[src/rtl/lmx2492_pkg.sv]
`default_nettype none
// +--------------------------------------------------------------------+
// | lmx2492_pkg : LMX2492 command-frame layout and SPI master FSM codes |
// | rev 1.0                                                            |
// +--------------------------------------------------------------------+
package lmx2492_pkg;

  localparam int c_FRAME_W      = 25;
  localparam int c_VALID_BIT    = 24;
  localparam int c_RW_BIT       = 23;
  localparam int c_ADDR_MSB     = 22;
  localparam int c_ADDR_LSB     = 8;
  localparam int c_DATA_MSB     = 7;
  localparam int c_ADDR_W       = 15;
  localparam int c_DATA_W       = 8;
  localparam int c_SHIFT_W      = 24;
  localparam int c_RX_FIRST_BIT = 16;
  localparam int c_LAST_BIT     = 23;

  typedef logic [2:0] state_t;

  localparam state_t c_ST_IDLE  = 3'd0;
  localparam state_t c_ST_POP   = 3'd1;
  localparam state_t c_ST_LATCH = 3'd2;
  localparam state_t c_ST_SETUP = 3'd3;
  localparam state_t c_ST_SHIFT = 3'd4;
  localparam state_t c_ST_HOLD  = 3'd5;
  localparam state_t c_ST_GAP   = 3'd6;

  function automatic logic [c_FRAME_W-1:0] make_frame(
    input logic                valid,
    input logic                rw,
    input logic [c_ADDR_W-1:0] addr,
    input logic [c_DATA_W-1:0] data
  );
    return {valid, rw, addr, data};
  endfunction

endpackage
`default_nettype wire

[src/rtl/lmx2492_sck_gen.sv]
`default_nettype none
// +--------------------------------------------------------------------+
// | lmx2492_sck_gen : SCK half-period divider, low phase first per bit  |
// | rev 1.0                                                            |
// +--------------------------------------------------------------------+
module lmx2492_sck_gen #(
  parameter int CLK_DIV = 2
) (
  input  logic clk,
  input  logic rst,
  input  logic i_enable,
  output logic o_sck,
  output logic o_fall_stb
);

  localparam int c_PH_W = (CLK_DIV > 1) ? $clog2(CLK_DIV) : 1;
  localparam logic [c_PH_W-1:0] c_PH_LAST = c_PH_W'(CLK_DIV - 1);

  logic [c_PH_W-1:0] r_phase;
  logic              r_sck;
  logic              w_phase_last;

  assign w_phase_last = (r_phase == c_PH_LAST);

  // Held at phase 0 / SCK low while disabled, so every enable starts a clean low phase.
  always_ff @(posedge clk) begin
    if (rst || !i_enable) begin
      r_phase <= '0;
      r_sck   <= 1'b0;
    end else if (w_phase_last) begin
      r_phase <= '0;
      r_sck   <= ~r_sck;
    end else begin
      r_phase <= r_phase + 1'b1;
    end
  end

  assign o_sck      = r_sck;
  assign o_fall_stb = i_enable & w_phase_last & r_sck;

endmodule
`default_nettype wire

[src/rtl/lmx2492_fifo_spi_master.sv]
`default_nettype none
// +--------------------------------------------------------------------+
// | lmx2492_fifo_spi_master : pops 25-bit command words, drives SPI     |
// | rev 1.0                                                            |
// +--------------------------------------------------------------------+
module lmx2492_fifo_spi_master
  import lmx2492_pkg::*;
#(
  parameter int CLK_DIV  = 2,
  parameter int CS_SETUP = 2,
  parameter int CS_GAP   = 4
) (
  input  logic                 read_clk,
  input  logic                 sys_rst,
  input  logic                 adsdata_fifo_empty,
  input  logic [c_FRAME_W-1:0] read_data_i,
  output logic                 read_data_en,
  output logic                 spi_csb,
  output logic                 spi_sck,
  output logic                 spi_sdi,
  input  logic                 spi_sdo,
  output logic [c_DATA_W-1:0]  rd_data_o,
  output logic [c_ADDR_W-1:0]  rd_addr_o,
  output logic                 rd_data_valid,
  output logic                 busy
);

  localparam int c_CNT_MAX = (CS_SETUP > CS_GAP) ?
                             ((CS_SETUP > CLK_DIV) ? CS_SETUP : CLK_DIV) :
                             ((CS_GAP > CLK_DIV) ? CS_GAP : CLK_DIV);
  localparam int c_CNT_W   = $clog2(c_CNT_MAX + 1);

  state_t               r_state;
  state_t               w_state_nxt;
  logic [c_CNT_W-1:0]   r_cnt;
  logic [4:0]           r_bit_cnt;
  logic [c_SHIFT_W-1:0] r_shift;
  logic                 r_rw;
  logic [c_ADDR_W-1:0]  r_addr;
  logic [c_DATA_W-1:0]  r_rx;
  logic [c_DATA_W-1:0]  r_rd_data;
  logic [c_ADDR_W-1:0]  r_rd_addr;
  logic                 r_rd_valid;

  logic w_shift_en;
  logic w_in_frame;
  logic w_bit_end;
  logic w_last_bit;
  logic w_setup_done;
  logic w_hold_done;
  logic w_gap_done;

  lmx2492_sck_gen #(
    .CLK_DIV(CLK_DIV)
  ) u_sck_gen (
    .clk       (read_clk),
    .rst       (sys_rst),
    .i_enable  (w_shift_en),
    .o_sck     (spi_sck),
    .o_fall_stb(w_bit_end)
  );

  assign w_last_bit   = (r_bit_cnt == 5'(c_LAST_BIT));
  assign w_setup_done = (r_cnt == c_CNT_W'(CS_SETUP - 1));
  assign w_hold_done  = (r_cnt == c_CNT_W'(CLK_DIV - 1));
  assign w_gap_done   = (r_cnt == c_CNT_W'(CS_GAP - 1));

  // r_cnt times SETUP/HOLD/GAP and restarts from zero on every state change.
  always_ff @(posedge read_clk) begin
    if (sys_rst) begin
      r_state <= c_ST_IDLE;
      r_cnt   <= '0;
    end else begin
      r_state <= w_state_nxt;
      r_cnt   <= (w_state_nxt != r_state) ? '0 : r_cnt + 1'b1;
    end
  end

  always_comb begin
    w_state_nxt = r_state;
    case (r_state)
      c_ST_IDLE:  if (!adsdata_fifo_empty) w_state_nxt = c_ST_POP;
      c_ST_POP:   w_state_nxt = c_ST_LATCH;
      c_ST_LATCH: w_state_nxt = read_data_i[c_VALID_BIT] ? c_ST_SETUP : c_ST_GAP;
      c_ST_SETUP: if (w_setup_done) w_state_nxt = c_ST_SHIFT;
      c_ST_SHIFT: if (w_bit_end && w_last_bit) w_state_nxt = c_ST_HOLD;
      c_ST_HOLD:  if (w_hold_done) w_state_nxt = c_ST_GAP;
      c_ST_GAP:   if (w_gap_done) w_state_nxt = c_ST_IDLE;
      default:    w_state_nxt = c_ST_IDLE;
    endcase
  end

  always_comb begin
    read_data_en = (r_state == c_ST_POP);
    busy         = (r_state != c_ST_IDLE);
    w_shift_en   = (r_state == c_ST_SHIFT);
    w_in_frame   = (r_state == c_ST_SETUP) || (r_state == c_ST_SHIFT) || (r_state == c_ST_HOLD);
    spi_csb      = ~w_in_frame;
    spi_sdi      = w_in_frame & r_shift[c_SHIFT_W-1];
  end

  // Shifting on the bit-end strobe moves SDI exactly as SCK drops into the next low phase.
  always_ff @(posedge read_clk) begin
    if (sys_rst) begin
      r_shift    <= '0;
      r_rw       <= 1'b0;
      r_addr     <= '0;
      r_rx       <= '0;
      r_bit_cnt  <= '0;
      r_rd_data  <= '0;
      r_rd_addr  <= '0;
      r_rd_valid <= 1'b0;
    end else begin
      r_rd_valid <= 1'b0;
      if (r_state == c_ST_LATCH) begin
        r_shift <= read_data_i[c_SHIFT_W-1:0];
        r_rw    <= read_data_i[c_RW_BIT];
        r_addr  <= read_data_i[c_ADDR_MSB:c_ADDR_LSB];
      end
      if (w_shift_en) begin
        if (w_bit_end) begin
          r_shift <= {r_shift[c_SHIFT_W-2:0], 1'b0};
          if (r_bit_cnt >= 5'(c_RX_FIRST_BIT)) r_rx <= {r_rx[c_DATA_W-2:0], spi_sdo};
          if (!w_last_bit) r_bit_cnt <= r_bit_cnt + 1'b1;
        end
      end else begin
        r_bit_cnt <= '0;
      end
      if ((r_state == c_ST_HOLD) && w_hold_done && r_rw) begin
        r_rd_data  <= r_rx;
        r_rd_addr  <= r_addr;
        r_rd_valid <= 1'b1;
      end
    end
  end

  assign rd_data_o     = r_rd_data;
  assign rd_addr_o     = r_rd_addr;
  assign rd_data_valid = r_rd_valid;

endmodule
`default_nettype wire
[config.mk]
export PLATFORM = asap7
export DESIGN_NAME = lmx2492_fifo_spi_master
export DESIGN_NICKNAME = d
export VERILOG_FILES = /design/src/rtl/lmx2492_pkg.sv /design/src/rtl/lmx2492_sck_gen.sv /design/src/rtl/lmx2492_fifo_spi_master.sv
export SDC_FILE = /design/constraint.sdc
export NUM_CORES = 1
export LEC_CHECK = 0
export ABC_CLOCK_PERIOD_IN_PS = 360
export BUFFER_PORTS_ARGS = -buffer_cell BUFx2_ASAP7_75t_R
export CAP_MARGIN = 15
export CORE_MARGIN = 1
export CORE_UTILIZATION = 35
export CORNER = WC
export CTS_CLUSTER_DIAMETER = 5
export DETAILED_ROUTE_END_ITERATION = 7
export SYNTH_ARGS = -nofsm -noshare
export SYNTH_HDL_FRONTEND = slang
export SYNTH_SLANG_ARGS = --single-unit
[constraint.sdc]
# times in ps, capacitances in fF
create_clock -name read_clk -period 360 [get_ports read_clk]
set_input_delay 36 -clock read_clk [delete_from_list [all_inputs] [get_ports read_clk]]
set_output_delay 36 -clock read_clk [all_outputs]
set_load 5 [all_outputs]
==> results of run 1 <==
-- synth_stat cells (4+ instances only) --
library cell / n / share of area
BUFx3: 26 / 0.037
AOI211x1: 26 / 0.074
OA21x2: 24 / 0.040
BUFx6f: 8 / 0.019
AO21x1: 11 / 0.016
INVx1: 83 / 0.059
DFFHQNx1: 85 / 0.40
AOI21x1: 17 / 0.032
OAI21x1: 6 / 0.011
OR3x1: 51 / 0.072
OA211x2: 38 / 0.072
AND2x2: 4 / 0.0057
BUFx2: 33 / 0.039
OR2x2: 15 / 0.021
NAND2x1: 10 / 0.014
AND3x1: 23 / 0.033
-- timing repair --
item	4_1_cts	5_1_grt
hold buffers	10	0
gates cloned	8	4
setup buffers	17	16
hold endpoints to repair	14	0
pin swaps	44	31
gates resized for setup	45	37
setup endpoints to repair	56	73
-- registers in the layout (all words and copies together), names as in the netlist, 3 cells and up --
name       flops
r_shift       24
r_addr        15
rd_addr_o     15
r_rx           8
rd_data_o      8
r_bit_cnt      5
r_cnt          3
r_state        3
-- routing by layer --
layer / up-vias / routed length, um / global-route usage
M2: 2378 / 499 / 0.1429
M3: 210 / 638 / 0.1304
M6: 0 / 0 / 0
M1: 1795 / - / -
M7: - / 0 / 0
M5: 0 / 53 / 0.02824
M4: 45 / 85 / 0.01666
-- kinds of logic (layout without fill, tap and decap cells) --
kind of cell | count (synthesis) | in the layout | share of synthesized area
AND/OR/NAND/NOR | 122 | 125 | 0.1848
AO/OA/AOI/OAI | 125 | 125 | 0.2507
flip-flops | 85 | 85 | 0.4027
XOR/XNOR | 3 | 3 | 0.007818
buffers and inverters | 150 | 244 | 0.1540
-- power by group through the flow --
| stage | clock network [mW] | registers [mW] | logic [mW] |
|---|---|---|---|
| floorplan | 0 | 0.261 | 0.0957 |
| global placement | 0 | 0.262 | 0.112 |
| detailed placement | 0 | 0.263 | 0.113 |
| CTS | 0.197 | 0.253 | 0.127 |
| global route | 0.203 | 0.254 | 0.152 |
| finish | 0.196 | 0.253 | 0.146 |
-- through the flow --
stage          power (mW)    util  hold slack (ps)  setup TNS, ps
2_1_floorplan      0.3568       -            63.65         -539.7
3_3_place_gp       0.3741  0.3884            82.71         -17.62
3_5_place_dp       0.3753  0.3884            83.53         -73.57
4_1_cts            0.5768  0.4272            5.312          -2003
5_1_grt            0.6091  0.4468            2.288          -3205
6_report           0.5950  0.4468            6.068          -2615
-- area by class of cell --
cell class | instances | area [sq um] | share of cell area
clock buffers | 15 | 2.624 | 0.03426
clock inverters | 1 | 0.1021 | 0.001332
inverters | 83 | 3.703 | 0.04834
multi-input cells | 253 | 28.07 | 0.3664
flip-flops and latches | 85 | 24.79 | 0.3236
well taps | 96 | 2.799 | 0.03654
repair buffers | 145 | 14.52 | 0.1896
-- how the worst max path moves through the flow --
stage                    start            to  cells past startpoint
floorplan           r_state[0]  rd_addr_o[3]                      6
global placement    r_state[1]   r_shift[17]                      5
detailed placement  r_state[0]   r_shift[23]                      6
CTS                 r_state[1]       spi_sdi                      5
global route        r_state[1]       spi_sdi                      5
finish              r_state[2]    r_shift[2]                      6
-- worst max-delay path: stages, from the launching register on --
cell	delay [ps]
DFFHQNx1	102
BUFx3	41
OR5x2	97
BUFx3	38
BUFx6f	27
OA211x2	54
AOI211x1	23
==> impl_metrics.py, run 1 <==
metrics = {
    "status": {
        "outcome": "complete, but fails checks",
        "violations": "negative setup slack",
    },
    "floorplan": {
        "ioPinCount": 58,
        "fp.dieW_um": 15.26,
        "die_y_um": 15.26,
        "die-area_sq_um": 232.9,
        "start_util": 0.3589,
        "rows": 48,
        "core_sq_um": 171.5,
    },
    "flow_run": {
        "drv_cap": 0,
    },
    "clock_network": {
        "clk-insertion-delay-late_ps": 96,
        "path_clk_slew_ps": 43,
        "cts_buffers": 9,
        "clkSinkCount": 85,
        "cts_tree": "built",
        "ctsHtreeMaxLevel": 3,
        "clockBufferDepth": 2,
        "cts_root_buffer": "BUFx4",
    },
    "synthesis": {
        "ys_warn_count": 1,
        "synth.cell_area_sq_um": 61.54,
        "synth_seq_area_share": 0.4027,
        "synth_cells": 485,
        "syn_nets": 514,
        "synthArstFlopShare": 0,
        "syn_avg_cell_area_sq_um": 0.1269,
        "synth-seq-cells": 85,
        "synthFlopType": "DFFHQNx1",
        "yosysUniqueCellTypes": 28,
    },
    "timing": {
        "worst_clock_skew_ps": 7.580,
        "clock.fmax_mhz": 2434,
        "worst_pin_slew_ps": 270.9,
        "slew_violations": 0,
        "rsz0062_at_grt": "yes",
        "final-hold-violation-count": 0,
        "setup_slack_ps": -50.82,
        "slew_headroom": 0.1534,
        "setup_viol": 70,
        "fin_crit_sh": 1.141,
        "fin_crit_ps": 410.8,
    },
    "drt": {
        "routed_wl_um": 1276,
        "drcViolationCount": 0,
        "via_per_inst": 6.531,
        "ant_nets": 0,
        "drt-pass1-iter-count": 4,
        "num_vias": 4428,
        "drt_iter0_markers": 86,
        "wl_per_cell_um": 1.882,
    },
    "pwr": {
        "p_leak_nw": 1090,
        "pwr-share-seq": 0.425,
        "combPwrFrac": 0.245,
        "p_clk_frac": 0.330,
        "power_switching_share": 0.2608,
        "power_switching_uw": 155.2,
        "p_int_uw": 438.7,
        "powerDensity_mw_per_mm2": 7767,
        "peakVddDrop_mv": 3.195,
    },
    "worst_setup_path": {
        "timing.rr.start": "r_state[2]",
        "cp_max_fo": 6,
        "r2r_slack_ps": -51,
        "r2r_end": "r_shift[2]",
        "r2r.worst_path.cells": 6,
        "crit_arrival_ps": 476,
        "end_kind": "flop",
        "critPathLaunchType": "flop",
        "required_ps": 425,
        "critPathKind": "reg -> reg",
    },
    "placed_design": {
        "dp.cells": 609,
        "placed_area_sq_um": 66.60,
        "place_congestion": 0.5259,
        "place_ws_ps": -6.541,
        "numPortBuffers": 57,
        "hpwl_um": 820.6,
    },
    "grt": {
        "grt_pass1_vias": 4091,
        "grt_max_degree": 42,
        "grt_overflow": 0,
        "grt_use_total": 0.06531,
        "grt_pass1_wl_um": 1926,
    },
    "hold_path": {
        "hold_class": "in -> reg",
        "holdPathEnd": "r_state[1]",
        "holdPathStages": 4,
        "hp-start": "sys_rst",
    },
    "layout": {
        "layout.nets": 606,
        "finalInstanceArea_sq_um": 76.60,
        "layout_commonest_cell": "BUFx2",
        "n_antenna_cell": 0,
        "drive_above_1_share": 0.4553,
        "area_delta_synth_final_pct": 24.47,
        "fill_cells": 842,
        "final_cell_mix": "BUFx2, DFFHQNx1, INVx1, OR3x1, OA211x2",
        "instances_no_fill": 678,
    },
}
Power figures use the tool's default switching activity.
==> inputs of run 2 (changes only) <==
--- a/config.mk
+++ b/config.mk
@@ -8,11 +8,14 @@
 export ABC_CLOCK_PERIOD_IN_PS = 360
 export BUFFER_PORTS_ARGS = -buffer_cell BUFx2_ASAP7_75t_R
 export CAP_MARGIN = 15
+export CELL_PAD_IN_SITES_DETAIL_PLACEMENT = 0
+export CELL_PAD_IN_SITES_GLOBAL_PLACEMENT = 2
 export CORE_MARGIN = 1
-export CORE_UTILIZATION = 35
+export CORE_UTILIZATION = 34
 export CORNER = WC
 export CTS_CLUSTER_DIAMETER = 5
 export DETAILED_ROUTE_END_ITERATION = 7
+export PLACE_DENSITY_LB_ADDON = 0.1
 export SYNTH_ARGS = -nofsm -noshare
 export SYNTH_HDL_FRONTEND = slang
 export SYNTH_SLANG_ARGS = --single-unit
==> run 2 against run 1 <==
Against the previous run:
- the run still ends with negative setup slack unresolved
- global-route usage fell by 0.086 points
- sequential share of layout area rose by 0.93 points
- routed wire length grew 1.6%
- fmax up 1.1%
- critical endpoint is now spi_sdi
- first-iteration DRC count is 4.7% higher
- die area grew 2.5%
- via count is 3.2% lower
- clock power fell by 17%
- register-to-register slack improved by 7 ps
- combinational power down 7%
==> impl_metrics.py, run 2 (synthesis gave the netlist of run 1 again) <==
metrics = {
    "worst_setup_path": {
        "end_kind": "output pin",
        "required_ps": 324,
        "cp_max_fo": 3,
        "critPathKind": "reg -> out",
        "critPathLaunchType": "flop",
        "crit_arrival_ps": 370,
    },
    "drt": {
        "routed_wl_um": 1297,
        "wl_m2_um": 572,
        "num_vias": 4285,
        "wl_m3_um": 599,
        "via_per_inst": 6.339,
        "wl_per_cell_um": 1.919,
        "dr_wl_m4_um": 72,
        "drcViolationCount": 0,
        "ant_nets": 0,
        "drt_iter0_markers": 90,
        "drt-pass1-iter-count": 3,
    },
    "pwr": {
        "power_switching_uw": 154.7,
        "p_int_uw": 395.5,
        "combPwrFrac": 0.247,
        "pwr-share-seq": 0.458,
        "p_clk_frac": 0.295,
        "peakVddDrop_mv": 1.848,
        "power_switching_share": 0.2806,
        "total_power_uw": 551.2,
        "p_leak_nw": 1016,
        "powerDensity_mw_per_mm2": 7403,
    },
    "grt": {
        "m2_usage": 0.1525,
        "grt_pass1_wl_um": 1969,
        "grt_overflow": 0,
        "grt_use_total": 0.06445,
        "grt_util_m4": 0.01842,
        "grt_pass1_vias": 3945,
        "gr-usage-m3": 0.1185,
        "grt_max_degree": 42,
        "top_usage_layer": "M2",
    },
    "placed_design": {
        "numPortBuffers": 57,
        "placed_area_sq_um": 67.37,
        "place_congestion": 0.5242,
        "hpwl_um": 859,
    },
    "clock_network": {
        "path_clk_slew_ps": 42,
        "clk-insertion-delay-late_ps": 96,
        "cts_buffers": 9,
        "cts_root_buffer": "BUFx4",
        "cts_tree": "built",
        "clkSinkCount": 85,
        "clockBufferDepth": 2,
        "ctsHtreeMaxLevel": 3,
    },
    "hold_path": {
        "hold_class": "in -> reg",
    },
    "timing": {
        "fin_crit_sh": 1.128,
        "worst_pin_slew_ps": 162.2,
        "slew_violations": 0,
        "slew_headroom": 0.4932,
        "fin_crit_ps": 406.2,
        "setup_slack_ps": -46.24,
        "final-hold-violation-count": 0,
        "rsz0062_at_grt": "yes",
        "setup_viol": 67,
        "worst_clock_skew_ps": 6.729,
        "clock.fmax_mhz": 2462,
    },
    "floorplan": {
        "rows": 49,
        "die-area_sq_um": 238.8,
        "die_y_um": 15.45,
        "ioPinCount": 58,
        "start_util": 0.3473,
        "core_sq_um": 177.2,
        "fp.dieW_um": 15.45,
    },
    "layout": {
        "n_antenna_cell": 0,
        "final_cell_mix": "BUFx2, DFFHQNx1, INVx1, OR3x1, OA211x2",
        "largest_reg_flops": 24,
        "post-route-util": 0.4203,
        "layout_commonest_cell": "BUFx2",
        "layout.nets": 602,
        "top_register": "r_shift",
        "finalInstanceArea_sq_um": 74.46,
        "area_delta_synth_final_pct": 20.99,
        "drive_above_1_share": 0.4412,
    },
    "flow_run": {
        "drv_cap": 0,
    },
    "status": {
        "violations": "negative setup slack",
        "outcome": "complete, but fails checks",
    },
}
==> run 2: final timing paths <==
kind | slack, ps | end | startpoint | cells past startpoint
max reg2reg | -44 | rd_data_o[1] | r_state[2] | 5
min reg2reg | 82 | r_rx[2] | r_rx[1] | 1
min | 8 | r_cnt[1] | sys_rst | 4
max | -46 | spi_sdi | r_state[1] | 5
==> run 2: routing by layer <==
| layer | vias up | share of wire |
|---|---|---|
| M1 | 1787 | - |
| M2 | 2291 | 0.44 |
| M3 | 162 | 0.46 |
| M4 | 45 | 0.056 |
| M5 | 0 | 0.039 |
| M6 | 0 | 0 |
| M7 | - | 0 |
==> run 2: through the flow <==
| step | setup slack [ps] | hold WS [ps] | setup TNS, ps | cells |
|---|---|---|---|---|
| after floorplan | -16.35 | 63.65 | -539.7 | 485 |
| after global placement | -2.912 | 82.80 | -5.746 | 622 |
| after detailed placement | -6.760 | 84.29 | -27.64 | 622 |
| after CTS | -49.51 | 4.531 | -1432 | 663 |
| after global routing | -59.86 | 3.575 | -2613 | 676 |
| final | -46.24 | 7.935 | -2023 | 676 |
==> run 2: power by group through the flow <==
stage	sequential, mW	combinational [mW]	clock, mW
floorplan	0.261	0.0957	0
global placement	0.262	0.115	0
detailed placement	0.262	0.115	0
CTS	0.253	0.126	0.165
global route	0.254	0.143	0.172
finish	0.253	0.136	0.163
==> run 2: worst max-delay path, cell delays in order, from the launching register on <==
cell and delay [ps]:
DFFHQNx1 98, BUFx10 46, OR3x1 46, OA21x2 33, NOR2x1 16, BUFx3 37
==> run 2: repair_timing <==
action                                  CTS  global route
hold buffers                             10             0
endpoints found under the setup margin   31            85
hold endpoints to repair                 11             0
gates resized for setup                  21            29
setup buffers                            11             8
cloned                                    4             5
pin swaps                                24            17
==> run 2: layout make-up <==
type | count | area, sq um
Fill cell | 935 | 102.7
Multi-Input combinational cell | 253 | 27.96
Sequential cell | 85 | 24.79
Timing Repair Buffer | 141 | 12.82
Inverter | 83 | 3.674
Tap cell | 98 | 2.858
Clock buffer | 12 | 1.764
Clock inverter | 4 | 0.5978
